<file path="src/rtl/stage_sequencer.sv">
// Four-stage instruction sequencer (FETCH/DECODE/EXECUTE/WRITEBACK) owning IR, PC and the memory request.
// Define STAGE_SEQUENCER_TIMEOUT_EN to enable the MEM_ACK stall timeout and MEM_ERR reporting.
module stage_sequencer #(
    parameter logic [15:0] RESET_PC       = 16'h3000,
    parameter int unsigned TIMEOUT_CYCLES = 255
) (
    input  logic        CLK,
    input  logic        RST,
    input  logic        IR_LE,
    input  logic        PC_LE,
    input  logic        PC_CONTROL,
    input  logic [15:0] ALU_Y,
    input  logic [15:0] MAR,
    input  logic [15:0] MEM_RDATA,
    input  logic        MEM_ACK,
    output logic [1:0]  STAGE,
    output logic [15:0] IR,
    output logic [15:0] PC,
    output logic        MEM_REQ,
    output logic [15:0] MEM_ADDR,
    output logic        HALTED,
    output logic        MEM_ERR
);

    typedef enum logic [1:0] {
        DECODE    = 2'b00,
        EXECUTE   = 2'b01,
        WRITEBACK = 2'b10,
        FETCH     = 2'b11
    } stage_t;

    if (TIMEOUT_CYCLES < 1) begin : g_param_check
        $error("stage_sequencer: TIMEOUT_CYCLES must be at least 1");
    end

    stage_t stage, next_stage;
    logic   halted;
    logic   wb_mem;
    logic   ir_load;
    logic   pc_load;
    logic   halt_now;
    logic   timeout_hit;

    always_comb begin
        next_stage = stage;
        MEM_REQ    = 1'b0;
        MEM_ADDR   = PC;
        ir_load    = 1'b0;
        pc_load    = 1'b0;
        halt_now   = 1'b0;
        wb_mem     = (IR[15:12] == 4'b0110) || (IR[15:12] == 4'b0111);
        if (!halted) begin
            unique case (stage)
                FETCH: begin
                    MEM_REQ = 1'b1;
                    if (MEM_ACK) begin
                        ir_load    = IR_LE;
                        next_stage = DECODE;
                    end
                end
                DECODE: next_stage = EXECUTE;
                EXECUTE: begin
                    pc_load    = PC_LE;
                    next_stage = WRITEBACK;
                end
                WRITEBACK: begin
                    // Only LDR/STR touch memory here; everything else retires in one cycle.
                    if (wb_mem) begin
                        MEM_REQ  = 1'b1;
                        MEM_ADDR = MAR;
                    end
                    if (!wb_mem || MEM_ACK) begin
                        next_stage = FETCH;
                        halt_now   = (IR == 16'hF025);
                    end
                end
            endcase
        end
    end

    always_ff @(posedge CLK) begin
        if (RST) begin
            stage  <= FETCH;
            IR     <= '0;
            PC     <= RESET_PC;
            halted <= 1'b0;
        end else if (timeout_hit) begin
            stage  <= FETCH;
            halted <= 1'b1;
        end else begin
            stage <= next_stage;
            if (ir_load) IR <= MEM_RDATA;
            if (pc_load) PC <= PC_CONTROL ? ALU_Y : PC + 16'd1;
            if (halt_now) halted <= 1'b1;
        end
    end

`ifdef STAGE_SEQUENCER_TIMEOUT_EN
    localparam int unsigned CW = $clog2(TIMEOUT_CYCLES + 1);

    logic [CW-1:0] wait_cnt;
    logic          mem_err;

    // Fires on the stalled edge that would make the count reach TIMEOUT_CYCLES.
    assign timeout_hit = MEM_REQ && !MEM_ACK && (wait_cnt == CW'(TIMEOUT_CYCLES - 1));

    always_ff @(posedge CLK) begin
        if (RST) begin
            wait_cnt <= '0;
            mem_err  <= 1'b0;
        end else if (timeout_hit) begin
            wait_cnt <= '0;
            mem_err  <= 1'b1;
        end else if (MEM_REQ && !MEM_ACK) begin
            wait_cnt <= wait_cnt + CW'(1);
        end else begin
            wait_cnt <= '0;
        end
    end

    assign MEM_ERR = mem_err;
`else
    assign timeout_hit = 1'b0;
    assign MEM_ERR     = 1'b0;
`endif

    assign STAGE  = stage;
    assign HALTED = halted;

endmodule

</file>
<file path="config.mk">
export PLATFORM = ihp-sg13g2
export DESIGN_NAME = stage_sequencer
export DESIGN_NICKNAME = d
export VERILOG_FILES = /design/src/rtl/stage_sequencer.sv
export SDC_FILE = /design/constraint.sdc
export NUM_CORES = 1
export LEC_CHECK = 0
export ABC_AREA = 1
export BUFFER_PORTS_ARGS = -buffer_cell sg13g2_buf_2
export CORE_ASPECT_RATIO = 0.6
export CORE_MARGIN = 17
export CORE_UTILIZATION = 30
export CTS_CLUSTER_DIAMETER = 200
export CTS_CLUSTER_SIZE = 5
export DETAILED_ROUTE_END_ITERATION = 6
export GPL_TIMING_DRIVEN = 0
export SYNTH_ARGS = -nofsm -noshare
export SYNTH_HDL_FRONTEND = slang
export SYNTH_SLANG_ARGS = --single-unit
</file>
<file path="constraint.sdc">
create_clock -name CLK -period 1.3 [get_ports CLK]
set_input_delay 0.065 -clock CLK [delete_from_list [all_inputs] [get_ports CLK]]
set_output_delay 0.065 -clock CLK [all_outputs]
set_load 0.05 [all_outputs]
</file>
==> results of run 1 <==
-- logic make-up (layout without fill, tap and decap cells) --
family	Yosys count	count (layout)
xor+xnor	4	4
other cells	2	36
mux	2	2
compound gates	99	99
flops	35	35
buf+inv	60	216
simple gates	65	65
-- path summary, 6_finish.rpt --
path         startpoint     end  slack (ns)  cells after the start
max               PC[1]  PC[13]       -0.21                     12
max reg2reg       PC[1]  PC[13]       -0.21                     12
min reg2reg       IR[4]   IR[4]        0.30                      2
min            ALU_Y[0]   PC[0]        0.08                      3
-- placed cells by master (no fill, tap or decap), types with 15 or more instances in the layout --
master     n
buf_2     95
inv_1     39
a21oi_2   15
tiehi     35
buf_8     23
buf_1     37
nand2_1   19
dfrbpq_1  27
o21ai_1   35
a21oi_1   39
-- layer usage --
metal / up-vias / wire, µm
Metal5: - / 0
Metal2: 1031 / 6130
Metal1: 1261 / -
Metal3: 42 / 5540
Metal4: 0 / 249
-- timing repair --
action | in CTS | in global routing
hold buffers | 0 | 0
setup buffers | 49 | 9
resized for setup | 41 | 36
pin swaps | 7 | 20
endpoints found under the setup margin | 29 | 29
hold endpoints to repair | 0 | 0
-- report_power, final --
part / switching (W) / internal, W
Combinational: 0.000397 / 0.000211
Clock: 0.000324 / 0.000528
Sequential: 0.0000407 / 0.00155
Total: 0.000761 / 0.00229
-- area by class of cell --
cell class / instances / area, µm²
plain buffers: 17 / 187
clock buffers: 10 / 220
clock inverters: 5 / 27.2
fillers: 753 / 6000
inverters: 43 / 254
multi-input cells: 170 / 1730
flip-flops and latches: 35 / 1730
tie cells: 36 / 261
repair buffers: 141 / 1490
-- tightest hold or removal path: stages --
cell      delay, ns
buf_2          0.06
nand2_1        0.04
a221oi_1       0.06
-- registers in the layout, indices dropped and copies added, names as in the netlist --
| signal | cells |
|---|---|
| HALTED | 1 |
| STAGE | 2 |
| IR | 16 |
| PC | 16 |
-- per-stage QoR --
step / utilization (%) / setup TNS [ns]
after global placement: 41.8 / -2.08
after global routing: 49.5 / -1.87
final: 49.5 / -0.847
after detailed placement: 42.8 / -5.61
after CTS: 47.9 / -0.832
after floorplan: - / -0.730
==> results.toml, run 1 <==
[route]
first_pass_iters = 4
dr_total_vias = 2334
wl_per_cell_um = 26.1
drt_wl_total_um = 11900
ant_nets = 0
drt_iter0_drc = 101
drc_errors = 0
vias_per_cell = 5.11

[layout]
fin_area_um2 = 5890
drive_gt1_share_pct = 39.8
num_antenna_cells = 0
layout.nets = 507
stdcell_count = 457
syn2layout_area_growth_pct = 59.1

[floorplanning]
start_util_pct = 31.1
ioPinCount = 107
nWellTaps = 0
die_w_um = 177
design.core.area_um2 = 11900
placementRows = 22
die_h_um = 120
dieArea_um2 = 21300

[yosys]
synth_area_leaders = "dfrbpq_1 (46%), a21oi_1 (13%), o21ai_1 (8.6%)"
synth_xor_xnor_area_share_pct = 1.57
synthCells = 267
synth-main-ff-cell = "dfrbpq_1"
synthMuxAreaShare_pct = 1.03
ys_top_cells_by_count = "a21oi_1 (53), inv_1 (42), dfrbpq_1 (35), o21ai_1 (35), nor2_1 (22)"
synth_cell_types = 28
synth_comb_area_leader = "compound AO/OA/AOI/OAI gates"
netlist.area_leader.share_pct = 46.3
ys_seq_elements = 35
syn_area_per_cell_um2 = 13.9
synth-simple-area-share_pct = 14.8
netlist_area_um2 = 3700
synth_compound_area_share_pct = 25.6
post-synth-top-count-cell = "a21oi_1"
ys_seq_area_share_pct = 46.3
yosys.area.top_type = "dfrbpq_1"
synth_warnings = 1

[timing]
drv_fanout = 0
worst_slack_ns = -0.213
maxSlewViolCount = 0
setup-violations-final = 7
worstMarginPinSlew_ns = 0.222
hold_slack_ns = 0.0825
fin_skew_ns = 0.00346
rsz0062_at_grt = "true"
clock.fmax_ghz = 0.661
hold_violations = 0
timing.slew.headroom_pct = 91.1
final.period_utilization_pct = 116
finalCriticalPeriod_ns = 1.51

[global_route]
grt_pass1_wl_um = 17400
grtUsagemetal3_pct = 12.7
grt_use_metal4_pct = 0
top_usage_layer = "Metal2"
grt_max_degree = 9
grt_pass1_vias = 2524
grt_util_metal2_pct = 17.8
grt_antenna_before_repair = 0
track_usage_pct = 7.47
grt_overflow = 0

[placed_design]
placed_cells = 421
place_ws_ns = -0.492
hpwlAfterDp_um = 9370
dpl_cell_area_um2 = 5090
io_buffers = 104
gp_congestion = 0.547

[clock_tree]
clock_latency_ns = 0.17
h-tree-depth = 3
cts_buffer_depth = 2
root_buffer = "buf_8"
numClockSinks = 35
path_clk_slew_ns = 0.03
cts_tree = "done"
cts_buffers = 9

[critical_path]
critPathTopFamily = "simple AND/OR/NAND/NOR gates"
critPathSlowestCell = "dfrbpq_2"
worst-path-buf-inv = 3
crit_fanout = 3
critPathMaxStageDelay_ns = 0.19
critical_path_class = "flop to flop"
start_kind = "flop"
crit_chain = "nand2_2 > nor3_2 > nand4_1 > nor3_2 > nand4_1 > buf_4 > buf_1 > buf_8 > o21ai_1 > nor2b_1 > nor2_1 > o21ai_1"
worst_ep_required_time_ns = 1.34
cp.arrival_ns = 1.56
cp-end-kind = "flop"

[power_and_ir_drop]
p_leak_nw = 407
power.density_nw_per_um2 = 519
fin_total_pwr_w = 0.00305
ir_drop_mv = 7.88

[run_status]
violations = "negative setup slack"
outcome = "complete, but fails checks"

[worst_hold_path]
hp-class = "primary input to flop"

[run]
maxCapViolations = 0
(Power assumes the default switching activity.)
==> inputs of run 2 (changes only) <==
Settings changed: PLACE_DENSITY from default to 0.55.
==> results.toml, run 2 (same netlist as run 1, synthesis figures left out) <==
[timing]
worstMarginPinSlew_ns = 0.235
setup-violations-final = 6
finalCriticalPeriod_ns = 1.46
maxSlewViolCount = 0
timing.slew.headroom_pct = 90.6
hold_violations = 0
drv_fanout = 0
fin_skew_ns = 0.00317
hold_slack_ns = 0.0831
final.period_utilization_pct = 112
timing.setup.tns_ns = -0.745
clock.fmax_ghz = 0.687
worst_slack_ns = -0.156
rsz0062_at_grt = "true"

[layout]
final_util_pct = 51.0
layout.nets = 510
drive_gt1_share_pct = 39.9
final_cell_mix = "buf_2 (98), inv_1 (40), a21oi_1 (39)"
final_common_cell = "buf_2"
syn2layout_area_growth_pct = 63.8
num_antenna_cells = 0

[run_status]
outcome = "complete, but fails checks"
violations = "negative setup slack"

[route]
wl_per_cell_um = 25.0
drt_wl_total_um = 11500
vias_per_cell = 5.02
drt_iter0_drc = 106
dr_total_vias = 2316
ant_nets = 0
first_pass_iters = 4
drc_errors = 0

[power_and_ir_drop]
ir_drop_mv = 6.68
p_leak_nw = 400
power.density_nw_per_um2 = 510

[clock_tree]
cts_buffer_depth = 2
h-tree-depth = 3
hold_buffers = 0
cts_buffers = 9
numClockSinks = 35
path_clk_slew_ns = 0.03
clock_latency_ns = 0.17
cts_tree = "done"
root_buffer = "buf_8"

[critical_path]
rrSetupSlack_ns = -0.16
r2r-start = "PC[0]"
worst_ep_required_time_ns = 1.34
worstRegToRegCells = 12
critPathMaxStageDelay_ns = 0.19
crit_fanout = 4
worstReg2RegEnd = "PC[15]"
worst-path-buf-inv = 1
start_kind = "flop"
critPathSlowestCell = "dfrbpq_2"
cp.arrival_ns = 1.50
crit_chain = "nand2_2 > nor3_2 > nand4_1 > nor3_2 > nand4_1 > buf_2 > nor3_2 > nand2_1 > nand2_1 > nand3_1 > nand2_1 > a21oi_2"
critical_path_class = "flop to flop"
cp-end-kind = "flop"
critPathTopFamily = "simple AND/OR/NAND/NOR gates"

[worst_hold_path]
hp-class = "primary input to flop"
whs_path_depth = 3
min_from = "ALU_Y[0]"
min_to = "PC[0]"

[placed_design]
gp_congestion = 0.525
hpwlAfterDp_um = 9120
io_buffers = 104

[floorplanning]
die_h_um = 120
dieArea_um2 = 21300
nWellTaps = 0
placementRows = 22
die_w_um = 177
ioPinCount = 107
design.core.area_um2 = 11900
start_util_pct = 31.1

[run]
maxCapViolations = 0

[global_route]
track_usage_pct = 7.38
grt_max_degree = 9
grt_overflow = 0
grt_pass1_vias = 2550
grt_antenna_before_repair = 0
grt_pass1_wl_um = 17200
## run 2: worst register-to-register path: cells and delay by family (launching register included)
kind	cells	stage delay, ns
buf+inv	1	0.12
flops	1	0.19
simple gates	10	0.97
compound gates	1	0.05
## run 2: worst max-delay path by stage
stage,end,cells after the start,startpoint
after floorplan,PC[15],11,PC[1]
after global placement,PC[15],11,PC[1]
after detailed placement,PC[15],11,PC[1]
after CTS,PC[15],12,PC[0]
after global routing,PC[15],12,PC[0]
final,PC[15],12,PC[0]
## run 2: timing repair
item,CTS,global route
resized for setup,50,43
cloned,0,0
setup buffers,47,15
pin swaps,11,19
endpoints found under the setup margin,29,39
## run 2: final cells by class
cell class	count	area (µm²)
clock inverter	5	27.2
timing repair buffer	144	1640
clock buffer	11	227
buffer	17	196
tie	36	261
multi-input combinational	170	1730
inverter	43	256
sequential	35	1730
fill	745	5830
## run 2: report_power, final
| part | internal (W) | switching (W) |
|---|---|---|
| clock | 0.000537 | 0.000328 |
| sequential | 0.00155 | 0.0000393 |
| combinational | 0.000236 | 0.000397 |
## run 2: through the flow
step,cells,instance area (µm²),setup WS (ns),power (W)
2_1_floorplan,301,4030,-0.224,0.00194
3_3_place_gp,405,4980,-0.415,0.00214
3_5_place_dp,421,5090,-0.437,0.00215
4_1_cts,457,5770,-0.234,0.00307
5_1_grt,461,6070,-0.350,0.00321
6_report,461,6070,-0.156,0.00309
## run 2: layer usage
metal   share of wire, %  up-vias  routed length (µm)  GRT usage [%]
Metal1                 -     1266                   -              -
Metal2                47     1034                5350           15.3
Metal3                53       16                6070           14.2
Metal4              0.63        0                  73              0
Metal5                 0        -                   0              0
==> inputs of run 3 (changes only) <==
Settings changed: PLACE_DENSITY 0.55 to 0.53.
Clock period 1.3 ns to 1.6 ns, I/O delays scaled along.
==> results.toml, run 3 (same netlist as run 1, synthesis figures left out) <==
[timing]
finalCriticalPeriod_ns = 1.54
maxSlewViolCount = 0
worstMarginPinSlew_ns = 0.222
timing.slew.headroom_pct = 91.2
rsz0062_at_grt = "true"
drv_fanout = 0
fin_skew_ns = 0.00415
setup-violations-final = 0
final.period_utilization_pct = 96.2
clock.fmax_ghz = 0.650
hold_violations = 0

[critical_path]
critical_path_class = "flop to flop"
crit_fanout = 4
cp-end-kind = "flop"
setup.worst_path.start = "PC[0]"
worst_ep_required_time_ns = 1.64
start_kind = "flop"
cp.arrival_ns = 1.58
r2r-start = "PC[0]"
worstRegToRegCells = 11

[placed_design]
hpwlAfterDp_um = 9440
placed_cells = 421
io_buffers = 104
gp_congestion = 0.492

[clock_tree]
root_buffer = "buf_8"
path_clk_slew_ns = 0.03
cts_tree = "done"
numClockSinks = 35
hold_buffers = 0
cts_buffers = 9
cts_buffer_depth = 2
h-tree-depth = 3
clock_latency_ns = 0.17

[global_route]
grt_overflow = 0
grt_max_degree = 9
grt_antenna_before_repair = 0
grt_pass1_wl_um = 16800
grt_pass1_vias = 2464
track_usage_pct = 7.24

[route]
ant_nets = 0
first_pass_iters = 4
drc_errors = 0
drt_iter0_drc = 77
wl_per_cell_um = 25.1
vias_per_cell = 5.13
drt_wl_total_um = 11300
dr_total_vias = 2302

[power_and_ir_drop]
power.density_nw_per_um2 = 455
fin_total_pwr_w = 0.00245
ir_drop_mv = 5.36
p_leak_nw = 428

[layout]
final_cell_mix = "buf_2 (111), a21oi_1 (53), inv_1 (47)"
stdcell_count = 449
syn2layout_area_growth_pct = 45.5
drive_gt1_share_pct = 30.3
num-fill-cells = 770
layout.nets = 498
final_common_cell = "buf_2"
num_antenna_cells = 0

[run_status]
outcome = "finished clean"

[worst_hold_path]
min_from = "RST"
hp-class = "primary input to flop"
whs_path_depth = 3

[floorplanning]
start_util_pct = 31.1
die_w_um = 177
ioPinCount = 107
dieArea_um2 = 21300
die_h_um = 120
design.core.area_um2 = 11900
nWellTaps = 0
placementRows = 22

[run]
maxCapViolations = 0
==> run 3: cell types whose count changed in the layout (fill, tap and decap cells not counted), sizes merged <==
cell,before,now
buf,172,160
==> run 3: metrics by stage <==
stage / hold slack (ns) / setup WS, ns / TNS [ns] / util, % / instance area [µm²]
floorplan: 0.201 / 0.0762 / 0 / - / 3960
finish: 0.0977 / 0.0613 / 0 / 45.3 / 5390
detailed placement: 0.278 / -0.161 / -0.372 / 42.2 / 5020
global placement: 0.276 / -0.110 / -0.224 / 41.2 / 4900
global route: 0.105 / -0.139 / -0.415 / 45.3 / 5390
CTS: 0.0949 / 0.0223 / 0 / 44.7 / 5320
==> run 3: critical path, stage by stage (launching register included) <==
cell,delay [ns]
dfrbpq_2,0.20
nand2_2,0.08
nor3_2,0.11
nand4_1,0.10
buf_2,0.11
nor3_2,0.12
nand4_1,0.11
buf_2,0.12
nor3_2,0.17
xnor2_1,0.13
o21ai_1,0.07
a21oi_1,0.08
==> run 3: layout make-up <==
class | instances | area (µm²) | share of cell area (%)
sequential | 35 | 1720 | 32.0
tie | 36 | 261 | 4.85
buffer | 17 | 145 | 2.69
clock buffer | 11 | 227 | 4.21
clock inverter | 5 | 27.2 | 0.505
multi-input combinational | 170 | 1610 | 30.0
inverter | 43 | 236 | 4.38
timing repair buffer | 132 | 1150 | 21.4
==> run 3: routing by layer <==
| layer | share of wire (%) | GRT usage [%] | wire (µm) | vias up |
|---|---|---|---|---|
| Metal5 | 0 | 0 | 0 | - |
| Metal3 | 51 | 13.6 | 5740 | 26 |
| Metal2 | 48 | 15.5 | 5450 | 1034 |
| Metal1 | - | - | - | 1242 |
| Metal4 | 0.87 | 0 | 98 | 0 |
==> run 3: path summary, 6_finish.rpt <==
path | end | slack [ns]
max | PC[14] | 0.06
min | STAGE[0] | 0.1
max reg2reg | PC[14] | 0.06
min reg2reg | IR[4] | 0.30
==> run 3: timing repair <==
item,4_1_cts,5_1_grt
setup buffers,5,7
setup endpoints to repair,10,14
gates resized for setup,1,5
pin swaps,2,7
==> run 3: power by group <==
group	total [W]	switching (W)	internal (W)
Sequential	0.00129	0.0000311	0.00126
Combinational	0.000450	0.000310	0.000140
Clock	0.000709	0.000272	0.000436
Total	0.00245	0.000613	0.00184
